==> config.mk <==
export PLATFORM = ihp-sg13g2
export DESIGN_NAME = generador_transacciones
export DESIGN_NICKNAME = d
export VERILOG_FILES = /design/src/rtl/generador_transacciones.sv
export SDC_FILE = /design/constraint.sdc
export NUM_CORES = 1
export LEC_CHECK = 0
export ABC_AREA = 1
export BUFFER_PORTS_ARGS = -buffer_cell sg13g2_buf_1
export CAP_MARGIN = 0
export CORE_AREA = 22 22 135 138
export CTS_BUF_LIST = sg13g2_buf_4 sg13g2_buf_8 sg13g2_buf_16
export CTS_CLUSTER_SIZE = 7
export DETAILED_ROUTE_END_ITERATION = 8
export DIE_AREA = 0 0 157 160
export GPL_ROUTABILITY_DRIVEN = 0
export PLACE_DENSITY = 0.81
export SLEW_MARGIN = 30
export SYNTH_ARGS = -nofsm -noshare
export SYNTH_HDL_FRONTEND = slang
export SYNTH_SLANG_ARGS = --single-unit
export TNS_END_PERCENT = 100
==> constraint.sdc <==
create_clock -name clk_generador -period 1.7 [get_ports clk_generador]
set_clock_uncertainty 0.2 [all_clocks]
set_input_delay 0.17 -clock clk_generador [delete_from_list [all_inputs] [get_ports clk_generador]]
set_output_delay 0.17 -clock clk_generador [all_outputs]
set_load 0.05 [all_outputs]
==> src/rtl/generador_transacciones.sv <==
// I2C controller-side transaction generator: drives SCL, issues START/STOP,
// the 7-bit address, the R/W bit and one 16-bit word, and collects ACKs and
// read data returned on SDA_IN.
//
// state     | meaning
// ----------+-------------------------------------------------------------
// IDLE      | bus released (SCL=1, SDA=1), waiting for START_STB
// START     | SDA held low with SCL high for DIV/2 cycles
// ADDR      | 8 slots: A6..A0 then R/W
// ADDR_ACK  | 1 slot, SDA released, target ACK sampled
// WR_BYTE   | 8 slots of write data, MSB first
// WR_ACK    | 1 slot, SDA released, target ACK sampled
// RD_BYTE   | 8 slots, SDA released, read data shifted in MSB first
// RD_ACK    | 1 slot, generator drives ACK (first byte) or NACK (second)
// STOP      | 1 slot with SDA low; SDA rises with SCL high on exit to IDLE
module generador_transacciones #(
    parameter int DIV = 4
) (
    input  logic        clk_generador,
    input  logic        rst_generador,
    input  logic        START_STB_generador,
    input  logic        RNW_generador,
    input  logic [6:0]  I2C_ADDR_generador,
    input  logic [15:0] WR_DATA_generador,
    input  logic        SDA_IN,
    output logic        SCL,
    output logic        SDA_OUT,
    output logic        SDA_OE,
    output logic [15:0] RD_DATA_generador,
    output logic        BUSY_generador,
    output logic        NACK_ERR_generador
);

    localparam int PW = (DIV > 2) ? $clog2(DIV) : 1;
    localparam logic [PW-1:0] PH_HALF_M1 = PW'(DIV/2 - 1);
    localparam logic [PW-1:0] PH_HALF    = PW'(DIV/2);
    localparam logic [PW-1:0] PH_LAST    = PW'(DIV - 1);

    typedef enum logic [3:0] {
        S_IDLE,
        S_START,
        S_ADDR,
        S_ADDR_ACK,
        S_WR_BYTE,
        S_WR_ACK,
        S_RD_BYTE,
        S_RD_ACK,
        S_STOP
    } state_t;

    state_t        r_state;
    logic [PW-1:0] r_phase;
    logic [2:0]    r_bit;
    logic [7:0]    r_tx;
    logic          r_rnw;
    logic [15:0]   r_wr_data;
    logic          r_second;
    logic          r_ack;
    logic [15:0]   r_rd_shift;

    // Sequencer: phase counter within a bit slot, slot-to-slot transitions and
    // all registered bus outputs. Each slot's SDA value is set on the same edge
    // that drops SCL, so SDA only moves while SCL is low.
    always_ff @(posedge clk_generador or posedge rst_generador) begin
        if (rst_generador) begin
            r_state            <= S_IDLE;
            r_phase            <= '0;
            r_bit              <= '0;
            r_tx               <= '0;
            r_rnw              <= 1'b0;
            r_wr_data          <= '0;
            r_second           <= 1'b0;
            r_ack              <= 1'b0;
            r_rd_shift         <= '0;
            SCL                <= 1'b1;
            SDA_OUT            <= 1'b1;
            SDA_OE             <= 1'b1;
            RD_DATA_generador  <= '0;
            BUSY_generador     <= 1'b0;
            NACK_ERR_generador <= 1'b0;
        end else begin
            case (r_state)
                S_IDLE: begin
                    if (START_STB_generador) begin
                        r_tx               <= {I2C_ADDR_generador, RNW_generador};
                        r_rnw              <= RNW_generador;
                        r_wr_data          <= WR_DATA_generador;
                        r_phase            <= '0;
                        BUSY_generador     <= 1'b1;
                        NACK_ERR_generador <= 1'b0;
                        SDA_OUT            <= 1'b0;
                        r_state            <= S_START;
                    end
                end

                S_START: begin
                    if (r_phase == PH_HALF_M1) begin
                        r_phase <= '0;
                        r_bit   <= '0;
                        SCL     <= 1'b0;
                        SDA_OUT <= r_tx[7];
                        SDA_OE  <= 1'b1;
                        r_state <= S_ADDR;
                    end else begin
                        r_phase <= r_phase + 1'b1;
                    end
                end

                default: begin
                    if (r_phase == PH_LAST) begin
                        r_phase <= '0;
                    end else begin
                        r_phase <= r_phase + 1'b1;
                    end

                    if (r_phase == PH_HALF_M1) begin
                        SCL <= 1'b1;
                    end

                    // SDA_IN is only looked at in slots where the target owns SDA
                    if (r_phase == PH_HALF) begin
                        case (r_state)
                            S_ADDR_ACK, S_WR_ACK: r_ack <= SDA_IN;
                            S_RD_BYTE: begin
                                r_rd_shift <= {r_rd_shift[14:0], SDA_IN};
                                if (r_second && (r_bit == 3'd7)) begin
                                    RD_DATA_generador <= {r_rd_shift[14:0], SDA_IN};
                                end
                            end
                            default: ;
                        endcase
                    end

                    if (r_phase == PH_LAST) begin
                        SCL <= 1'b0;
                        case (r_state)
                            S_ADDR: begin
                                if (r_bit == 3'd7) begin
                                    SDA_OE  <= 1'b0;
                                    SDA_OUT <= 1'b1;
                                    r_state <= S_ADDR_ACK;
                                end else begin
                                    r_bit   <= r_bit + 3'd1;
                                    r_tx    <= {r_tx[6:0], 1'b0};
                                    SDA_OUT <= r_tx[6];
                                end
                            end
                            S_ADDR_ACK: begin
                                r_bit    <= '0;
                                r_second <= 1'b0;
                                if (r_ack) begin
                                    NACK_ERR_generador <= 1'b1;
                                    SDA_OE  <= 1'b1;
                                    SDA_OUT <= 1'b0;
                                    r_state <= S_STOP;
                                end else if (r_rnw) begin
                                    SDA_OE  <= 1'b0;
                                    r_state <= S_RD_BYTE;
                                end else begin
                                    r_tx    <= r_wr_data[15:8];
                                    SDA_OE  <= 1'b1;
                                    SDA_OUT <= r_wr_data[15];
                                    r_state <= S_WR_BYTE;
                                end
                            end
                            S_WR_BYTE: begin
                                if (r_bit == 3'd7) begin
                                    SDA_OE  <= 1'b0;
                                    SDA_OUT <= 1'b1;
                                    r_state <= S_WR_ACK;
                                end else begin
                                    r_bit   <= r_bit + 3'd1;
                                    r_tx    <= {r_tx[6:0], 1'b0};
                                    SDA_OUT <= r_tx[6];
                                end
                            end
                            S_WR_ACK: begin
                                if (r_ack) begin
                                    NACK_ERR_generador <= 1'b1;
                                end
                                SDA_OE <= 1'b1;
                                if (r_ack || r_second) begin
                                    SDA_OUT <= 1'b0;
                                    r_state <= S_STOP;
                                end else begin
                                    r_second <= 1'b1;
                                    r_bit    <= '0;
                                    r_tx     <= r_wr_data[7:0];
                                    SDA_OUT  <= r_wr_data[7];
                                    r_state  <= S_WR_BYTE;
                                end
                            end
                            S_RD_BYTE: begin
                                if (r_bit == 3'd7) begin
                                    SDA_OE  <= 1'b1;
                                    SDA_OUT <= r_second;
                                    r_state <= S_RD_ACK;
                                end else begin
                                    r_bit <= r_bit + 3'd1;
                                end
                            end
                            S_RD_ACK: begin
                                if (r_second) begin
                                    SDA_OE  <= 1'b1;
                                    SDA_OUT <= 1'b0;
                                    r_state <= S_STOP;
                                end else begin
                                    r_second <= 1'b1;
                                    r_bit    <= '0;
                                    SDA_OE   <= 1'b0;
                                    SDA_OUT  <= 1'b1;
                                    r_state  <= S_RD_BYTE;
                                end
                            end
                            S_STOP: begin
                                // SCL is already high here; releasing SDA now forms STOP
                                SCL            <= 1'b1;
                                SDA_OUT        <= 1'b1;
                                SDA_OE         <= 1'b1;
                                BUSY_generador <= 1'b0;
                                r_state        <= S_IDLE;
                            end
                            default: r_state <= S_IDLE;
                        endcase
                    end
                end
            endcase
        end
    end

endmodule

==> results of run 1 <==
==> worst min-delay path, stage by stage <==
cell and delay (ns):
dlygate4sd3_1 0.36, buf_1 0.07, nand2_1 0.04, o21ai_1 0.04
==> area by class of cell <==
type | instances | area, um^2
clock buffers | 17 | 740
clock inverters | 8 | 43.5
fillers | 612 | 4660
inverters | 50 | 298
multi-input cells | 284 | 2450
flip-flops and latches | 72 | 3530
repair buffers | 112 | 1070
==> state kept, by name, indices dropped and copies added (netlist names) <==
signal	cells
r_rd_shift	15
SDA_OE	1
RD_DATA_generador	16
r_phase	2
r_ack	1
r_rnw	1
SDA_OUT	1
r_state	4
r_wr_data	16
BUSY_generador	1
NACK_ERR_generador	1
r_bit	3
r_second	1
SCL	1
r_tx	8
==> metrics by stage <==
step | cells | setup WS [ns]
after global routing | 543 | 0.0114
after detailed placement | 491 | 0.182
final | 543 | 0.167
after floorplan | 422 | 0.465
after global placement | 491 | 0.229
after CTS | 543 | 0.151
==> layout by cell type (no fill, tap or decap) <==
master and n:
nand2_1 107, buf_1 81, dfrbpq_1 72, o21ai_1 60, inv_1 52, nor2_1 36
dlygate4sd3_1 27, a21oi_1 17, buf_16 16, nand3_1 14, nor2b_1 11, mux2_1 10
nand2_2 6, nor2_2 5, nand2b_1 5, inv_4 4, nor3_1 4, nor4_1 3
buf_2 3, inv_2 2, nand4_1 2, a22oi_1 2, buf_4 2, a21oi_2 1
nor2b_2 1
==> worst min-delay path by stage <==
stage                                            from                                end  depth (start not counted)
detailed placement  RD_DATA_generador[14]$_DFFE_PP0P_  RD_DATA_generador[14]$_DFFE_PP0P_                          2
global route                    WR_DATA_generador[10]          r_wr_data[10]$_DFFE_PP0P_                          4
finish                          WR_DATA_generador[10]          r_wr_data[10]$_DFFE_PP0P_                          4
floorplan                  r_rd_shift[14]$_DFFE_PP0P_         r_rd_shift[14]$_DFFE_PP0P_                          2
global placement    RD_DATA_generador[13]$_DFFE_PP0P_  RD_DATA_generador[13]$_DFFE_PP0P_                          2
CTS                             WR_DATA_generador[10]          r_wr_data[10]$_DFFE_PP0P_                          4
==> logic make-up after synthesis <==
| kind of cell | synth area share (%) |
|---|---|
| buf+inv | 7.50 |
| compound gates | 11.4 |
| simple gates | 23.7 |
| mux | 2.81 |
| flops | 54.6 |
==> repair_timing <==
action                                 CTS  global route
endpoints found under the hold margin   48             0
setup endpoints to repair                0             2
hold buffers                            27             0
setup buffers                            0             1
==> power by group through the flow <==
stage / clock [uW] / sequential, uW / combinational, uW
floorplan: 0 / 3140 / 1500
global placement: 0 / 3170 / 1790
detailed placement: 0 / 3180 / 1840
CTS: 2060 / 3160 / 1890
global route: 2140 / 3200 / 2130
finish: 2030 / 3160 / 1920
==> layer usage <==
layer	wire length, um	share of wire, %	global-route usage (%)	up-vias
Metal5	27	0.23	0	-
Metal4	566	4.7	0.0904	2
Metal3	4760	40	9.95	80
Metal2	6570	55	18.8	1388
Metal1	-	-	-	1646
==> results.json, run 1 <==
{
  "final_cell_area_um2": 8130,
  "cts-root-buf": "buf_4",
  "cp_max_fo": 8,
  "whs_ns": 0.0515,
  "vdd_drop_max_v": 0.0196,
  "cts_tree": "done",
  "synth_most_common_cell": "nand2_1",
  "hold_viol": 0,
  "track_usage_pct": 6.96,
  "clk-insertion-delay-late_ns": 0.45,
  "crit_required_ns": 1.84,
  "drive_above_1_share_pct": 7.37,
  "drtIter0Drc": 185,
  "setup_tns_ns": 0,
  "antenna_cells": 0,
  "slew_headroom_pct": 86.9,
  "reg2reg_slack_ns": 0.17,
  "p_leak_uw": 0.355,
  "period_share_pct": 90.2,
  "drv_fanout": 1,
  "synth_seq_area_share_pct": 54.6,
  "yosys_warnings": 1,
  "grt_setup_unrepaired": "no",
  "final_util_pct": 63.5,
  "drtPass1Iterations": 4,
  "path_depth": 9,
  "regToRegStartpoint": "r_state[2]$_DFFE_PP0P_",
  "grt_pass1_vias": 3137,
  "status": "finished with violations",
  "pwr-share-clk_pct": 28.6,
  "reg2reg_depth": 9,
  "vias": 3116,
  "rows": 30,
  "synthFlopType": "dfrbpq_1",
  "grt_start_max_net_pins": 17,
  "areaGrowthSynthToFinish_pct": 25.8,
  "power_density_nw_per_um2": 874,
  "synth_area_leader_cell": "dfrbpq_1",
  "start_kind": "flop",
  "crit_top_cell": "nand2_2",
  "clock-sinks": 72,
  "crit_type": "reg -> reg",
  "wl_mm": 11.9,
  "path_clk_slew_ns": 0.04,
  "p_comb_share_pct": 27.0,
  "dieArea_um2": 25100,
  "wire_per_inst_um": 22.0,
  "endpoint_kind": "flop",
  "cp_top_family": "simple AND/OR/NAND/NOR gates",
  "drc_errors": 0,
  "crit_end": "r_tx[0]$_DFFE_PP0P_",
  "cp_slowest_stage_delay_ns": 0.23,
  "synth_seq_cells": 72,
  "io_pins": 49,
  "cts_buffers": 17,
  "cts_resized": 0,
  "drv_cap": 0,
  "die_w_um": 157,
  "initial_core_util_pct": 50.5,
  "arrival_ns": 1.67,
  "setup_violations": 0,
  "via_per_inst": 5.74,
  "fmax_mhz": 652,
  "pwr-share-seq_pct": 44.5,
  "path_buf_inv": 1,
  "holdCritPathClass": "in -> reg",
  "grt_pass1_wl_mm": 19.6,
  "grt_antenna_before_repair": 0,
  "coreArea_um2": 12800,
  "ys_types": 24,
  "synth_area_per_cell_um2": 15.3,
  "port-buffer-count": 48,
  "synthTopCellsByCount": "107 x nand2_1, 72 x dfrbpq_1, 60 x o21ai_1",
  "fin_crit_ns": 1.53,
  "internal_power_uw": 5120,
  "crit_chain": "nor2_2 > nand2_2 > nor2_2 > inv_2 > nand2_2 > nand2_2 > nor2b_2 > nand2_1 > nand2_1",
  "r2r_end": "r_tx[0]$_DFFE_PP0P_",
  "cp-startpoint": "r_state[2]$_DFFE_PP0P_",
  "finalPower_uw": 7110,
  "h-tree-depth": 4,
  "synthTopCellsByArea": "dfrbpq_1 55%, nand2_1 12%, o21ai_1 8.4%, nor2_1 4.0%, inv_1 3.8%",
  "die_h_um": 160,
  "cts_max_path_buffers": 2,
  "synth_top_area_share_pct": 54.6,
  "final-max-slew-violation-count": 0,
  "synth_fp_nets": 450,
  "dpl.hpwl_mm": 9.03,
  "violations": "max-fanout violations",
  "well_tap_count": 0,
  "overflow": 0,
  "syn_inst": 422,
  "swShare_pct": 27.9,
  "ant_nets": 0,
  "slowest_stage": "dfrbpq_1",
  "synth_area_um2": 6460,
  "nNetsFinal": 565,
  "tightest_slew_ns": 0.327,
  "placed_cell_area_um2": 6900,
  "p_switching_uw": 1980
}
Power figures use the tool's default switching activity.
==> run 2, diff against run 1 <==
==> constraint.sdc (replaced) <==
create_clock -name clk_generador -period 1.7 [get_ports clk_generador]
set_clock_uncertainty 0.2 [all_clocks]
set_input_delay 0.34 -clock clk_generador [delete_from_list [all_inputs] [get_ports clk_generador]]
set_output_delay 0.34 -clock clk_generador [all_outputs]
set_load 0.05 [all_outputs]
==> run 2 against run 1 <==
Compared with the run above:
- the run still ends with max-fanout violations unresolved
- die area did not move
- sequential power barely moved
- sequential share of layout area grew 0.097 points
- critical path depth up 2
- combinational power about the same
- critical path type unchanged
- largest power group unchanged
==> results.json, run 2 (same netlist as run 1, synthesis figures left out) <==
{
  "final-max-slew-violation-count": 0,
  "dp.cells": 488,
  "endpoint_kind": "flop",
  "drive_above_1_share_pct": 7.78,
  "grt_pass1_wl_mm": 19.2,
  "cp_max_fo": 8,
  "hold_buffers": 27,
  "top_regs": "RD_DATA_generador (16), r_wr_data (16), r_rd_shift (15)",
  "die_w_um": 157,
  "grt_pass1_vias": 3001,
  "final_util_pct": 63.4,
  "holdCritPathClass": "reg -> reg",
  "vdd_drop_max_v": 0.0560,
  "cts-root-buf": "buf_4",
  "rows": 30,
  "start_kind": "flop",
  "cts_tree": "done",
  "path_clk_slew_ns": 0.04,
  "drv_fanout": 1,
  "h-tree-depth": 4,
  "vias": 3130,
  "fmax_mhz": 637,
  "clk-insertion-delay-late_ns": 0.45,
  "violations": "max-fanout violations",
  "antenna_cells": 0,
  "areaGrowthSynthToFinish_pct": 25.5,
  "hold_viol": 0,
  "tightest_slew_ns": 0.324,
  "setup_tns_ns": 0,
  "grt_setup_unrepaired": "no",
  "ant_nets": 0,
  "io_pins": 49,
  "fin_crit_ns": 1.57,
  "well_tap_count": 0,
  "status": "finished with violations",
  "layout_common_cells": "107 x nand2_1, 76 x buf_1, 72 x dfrbpq_1, 60 x o21ai_1, 52 x inv_1",
  "overflow": 0,
  "min_path_cells": 2,
  "port-buffer-count": 48,
  "dpl.hpwl_mm": 8.77,
  "die_h_um": 160,
  "track_usage_pct": 6.76,
  "wire_per_inst_um": 22.1,
  "power_density_nw_per_um2": 878,
  "drv_cap": 0,
  "arrival_ns": 1.70,
  "initial_core_util_pct": 50.5,
  "grt_start_max_net_pins": 17,
  "p_leak_uw": 0.359,
  "final-instance-count-excl-fill": 540,
  "setup_violations": 0,
  "drtIter0Drc": 181,
  "crit_required_ns": 1.83,
  "whs_ns": 0.0867,
  "via_per_inst": 5.80,
  "clock-sinks": 72,
  "cts_resized": 0,
  "grt_antenna_before_repair": 0,
  "reg2reg_depth": 11,
  "coreArea_um2": 12800,
  "dieArea_um2": 25100,
  "crit_type": "reg -> reg",
  "slew_headroom_pct": 87.1,
  "finalPower_uw": 7120,
  "period_share_pct": 92.4,
  "postCtsSetupRepairBufs": 0,
  "wl_mm": 12.0,
  "cts_buffers": 17,
  "fillers": 608,
  "final_common_cell": "nand2_1",
  "nNetsFinal": 562,
  "drc_errors": 0,
  "drtPass1Iterations": 4,
  "cts_max_path_buffers": 2
}
==> run 2: area by class of cell <==
cell class,instances,area [um^2],share of cell area (%)
clock inverter,8,43.5,0.537
inverter,50,298,3.67
clock buffer,17,740,9.13
sequential,72,3530,43.5
timing repair buffer,109,1050,13.0
multi-input combinational,284,2450,30.2
==> run 2: power breakdown <==
part	internal, uW	switching [uW]	total [uW]
clock	1450	582	2030
combinational	700	1220	1930
sequential	2970	196	3160
==> run 2: final timing paths <==
check                      slack [ns]                           endpoint                               from
setup / recovery                 0.13                r_tx[4]$_DFFE_PP0P_             r_state[3]$_DFFE_PP0P_
hold / removal                   0.09  RD_DATA_generador[12]$_DFFE_PP0P_  RD_DATA_generador[12]$_DFFE_PP0P_
setup reg to reg                 0.13                r_tx[4]$_DFFE_PP0P_             r_state[3]$_DFFE_PP0P_
hold reg to reg                  0.09  RD_DATA_generador[12]$_DFFE_PP0P_  RD_DATA_generador[12]$_DFFE_PP0P_
max in group asynchronous        0.55         r_rd_shift[14]$_DFFE_PP0P_                      rst_generador
min in group asynchronous        0.31   RD_DATA_generador[4]$_DFFE_PP0P_                      rst_generador
==> run 2: per-layer routing <==
metal / global-route usage [%] / wire [um] / up-vias
Metal1: - / - / 1645
Metal2: 17.6 / 6400 / 1377
Metal3: 10.2 / 4910 / 106
Metal4: 0.0181 / 644 / 2
Metal5: 0 / 5 / -
==> run 2: metrics by stage <==
stage / setup WS, ns / cell area [um^2]
after floorplan: 0.327 / 6460
after global placement: 0.246 / 6890
after detailed placement: 0.179 / 6890
after CTS: 0.161 / 8110
after global routing: 0.0323 / 8110
final: 0.129 / 8110
==> run 2: worst max-delay path: stages, from the launching register on <==
cell      delay (ns)
dfrbpq_1        0.23
buf_1           0.15
inv_4           0.04
nand2_2         0.07
nor2_1          0.13
nand2b_1        0.12
nand2_1         0.08
nor2_1          0.05
nand3_1         0.04
buf_1           0.17
nand2_1         0.10
nand2_1         0.06
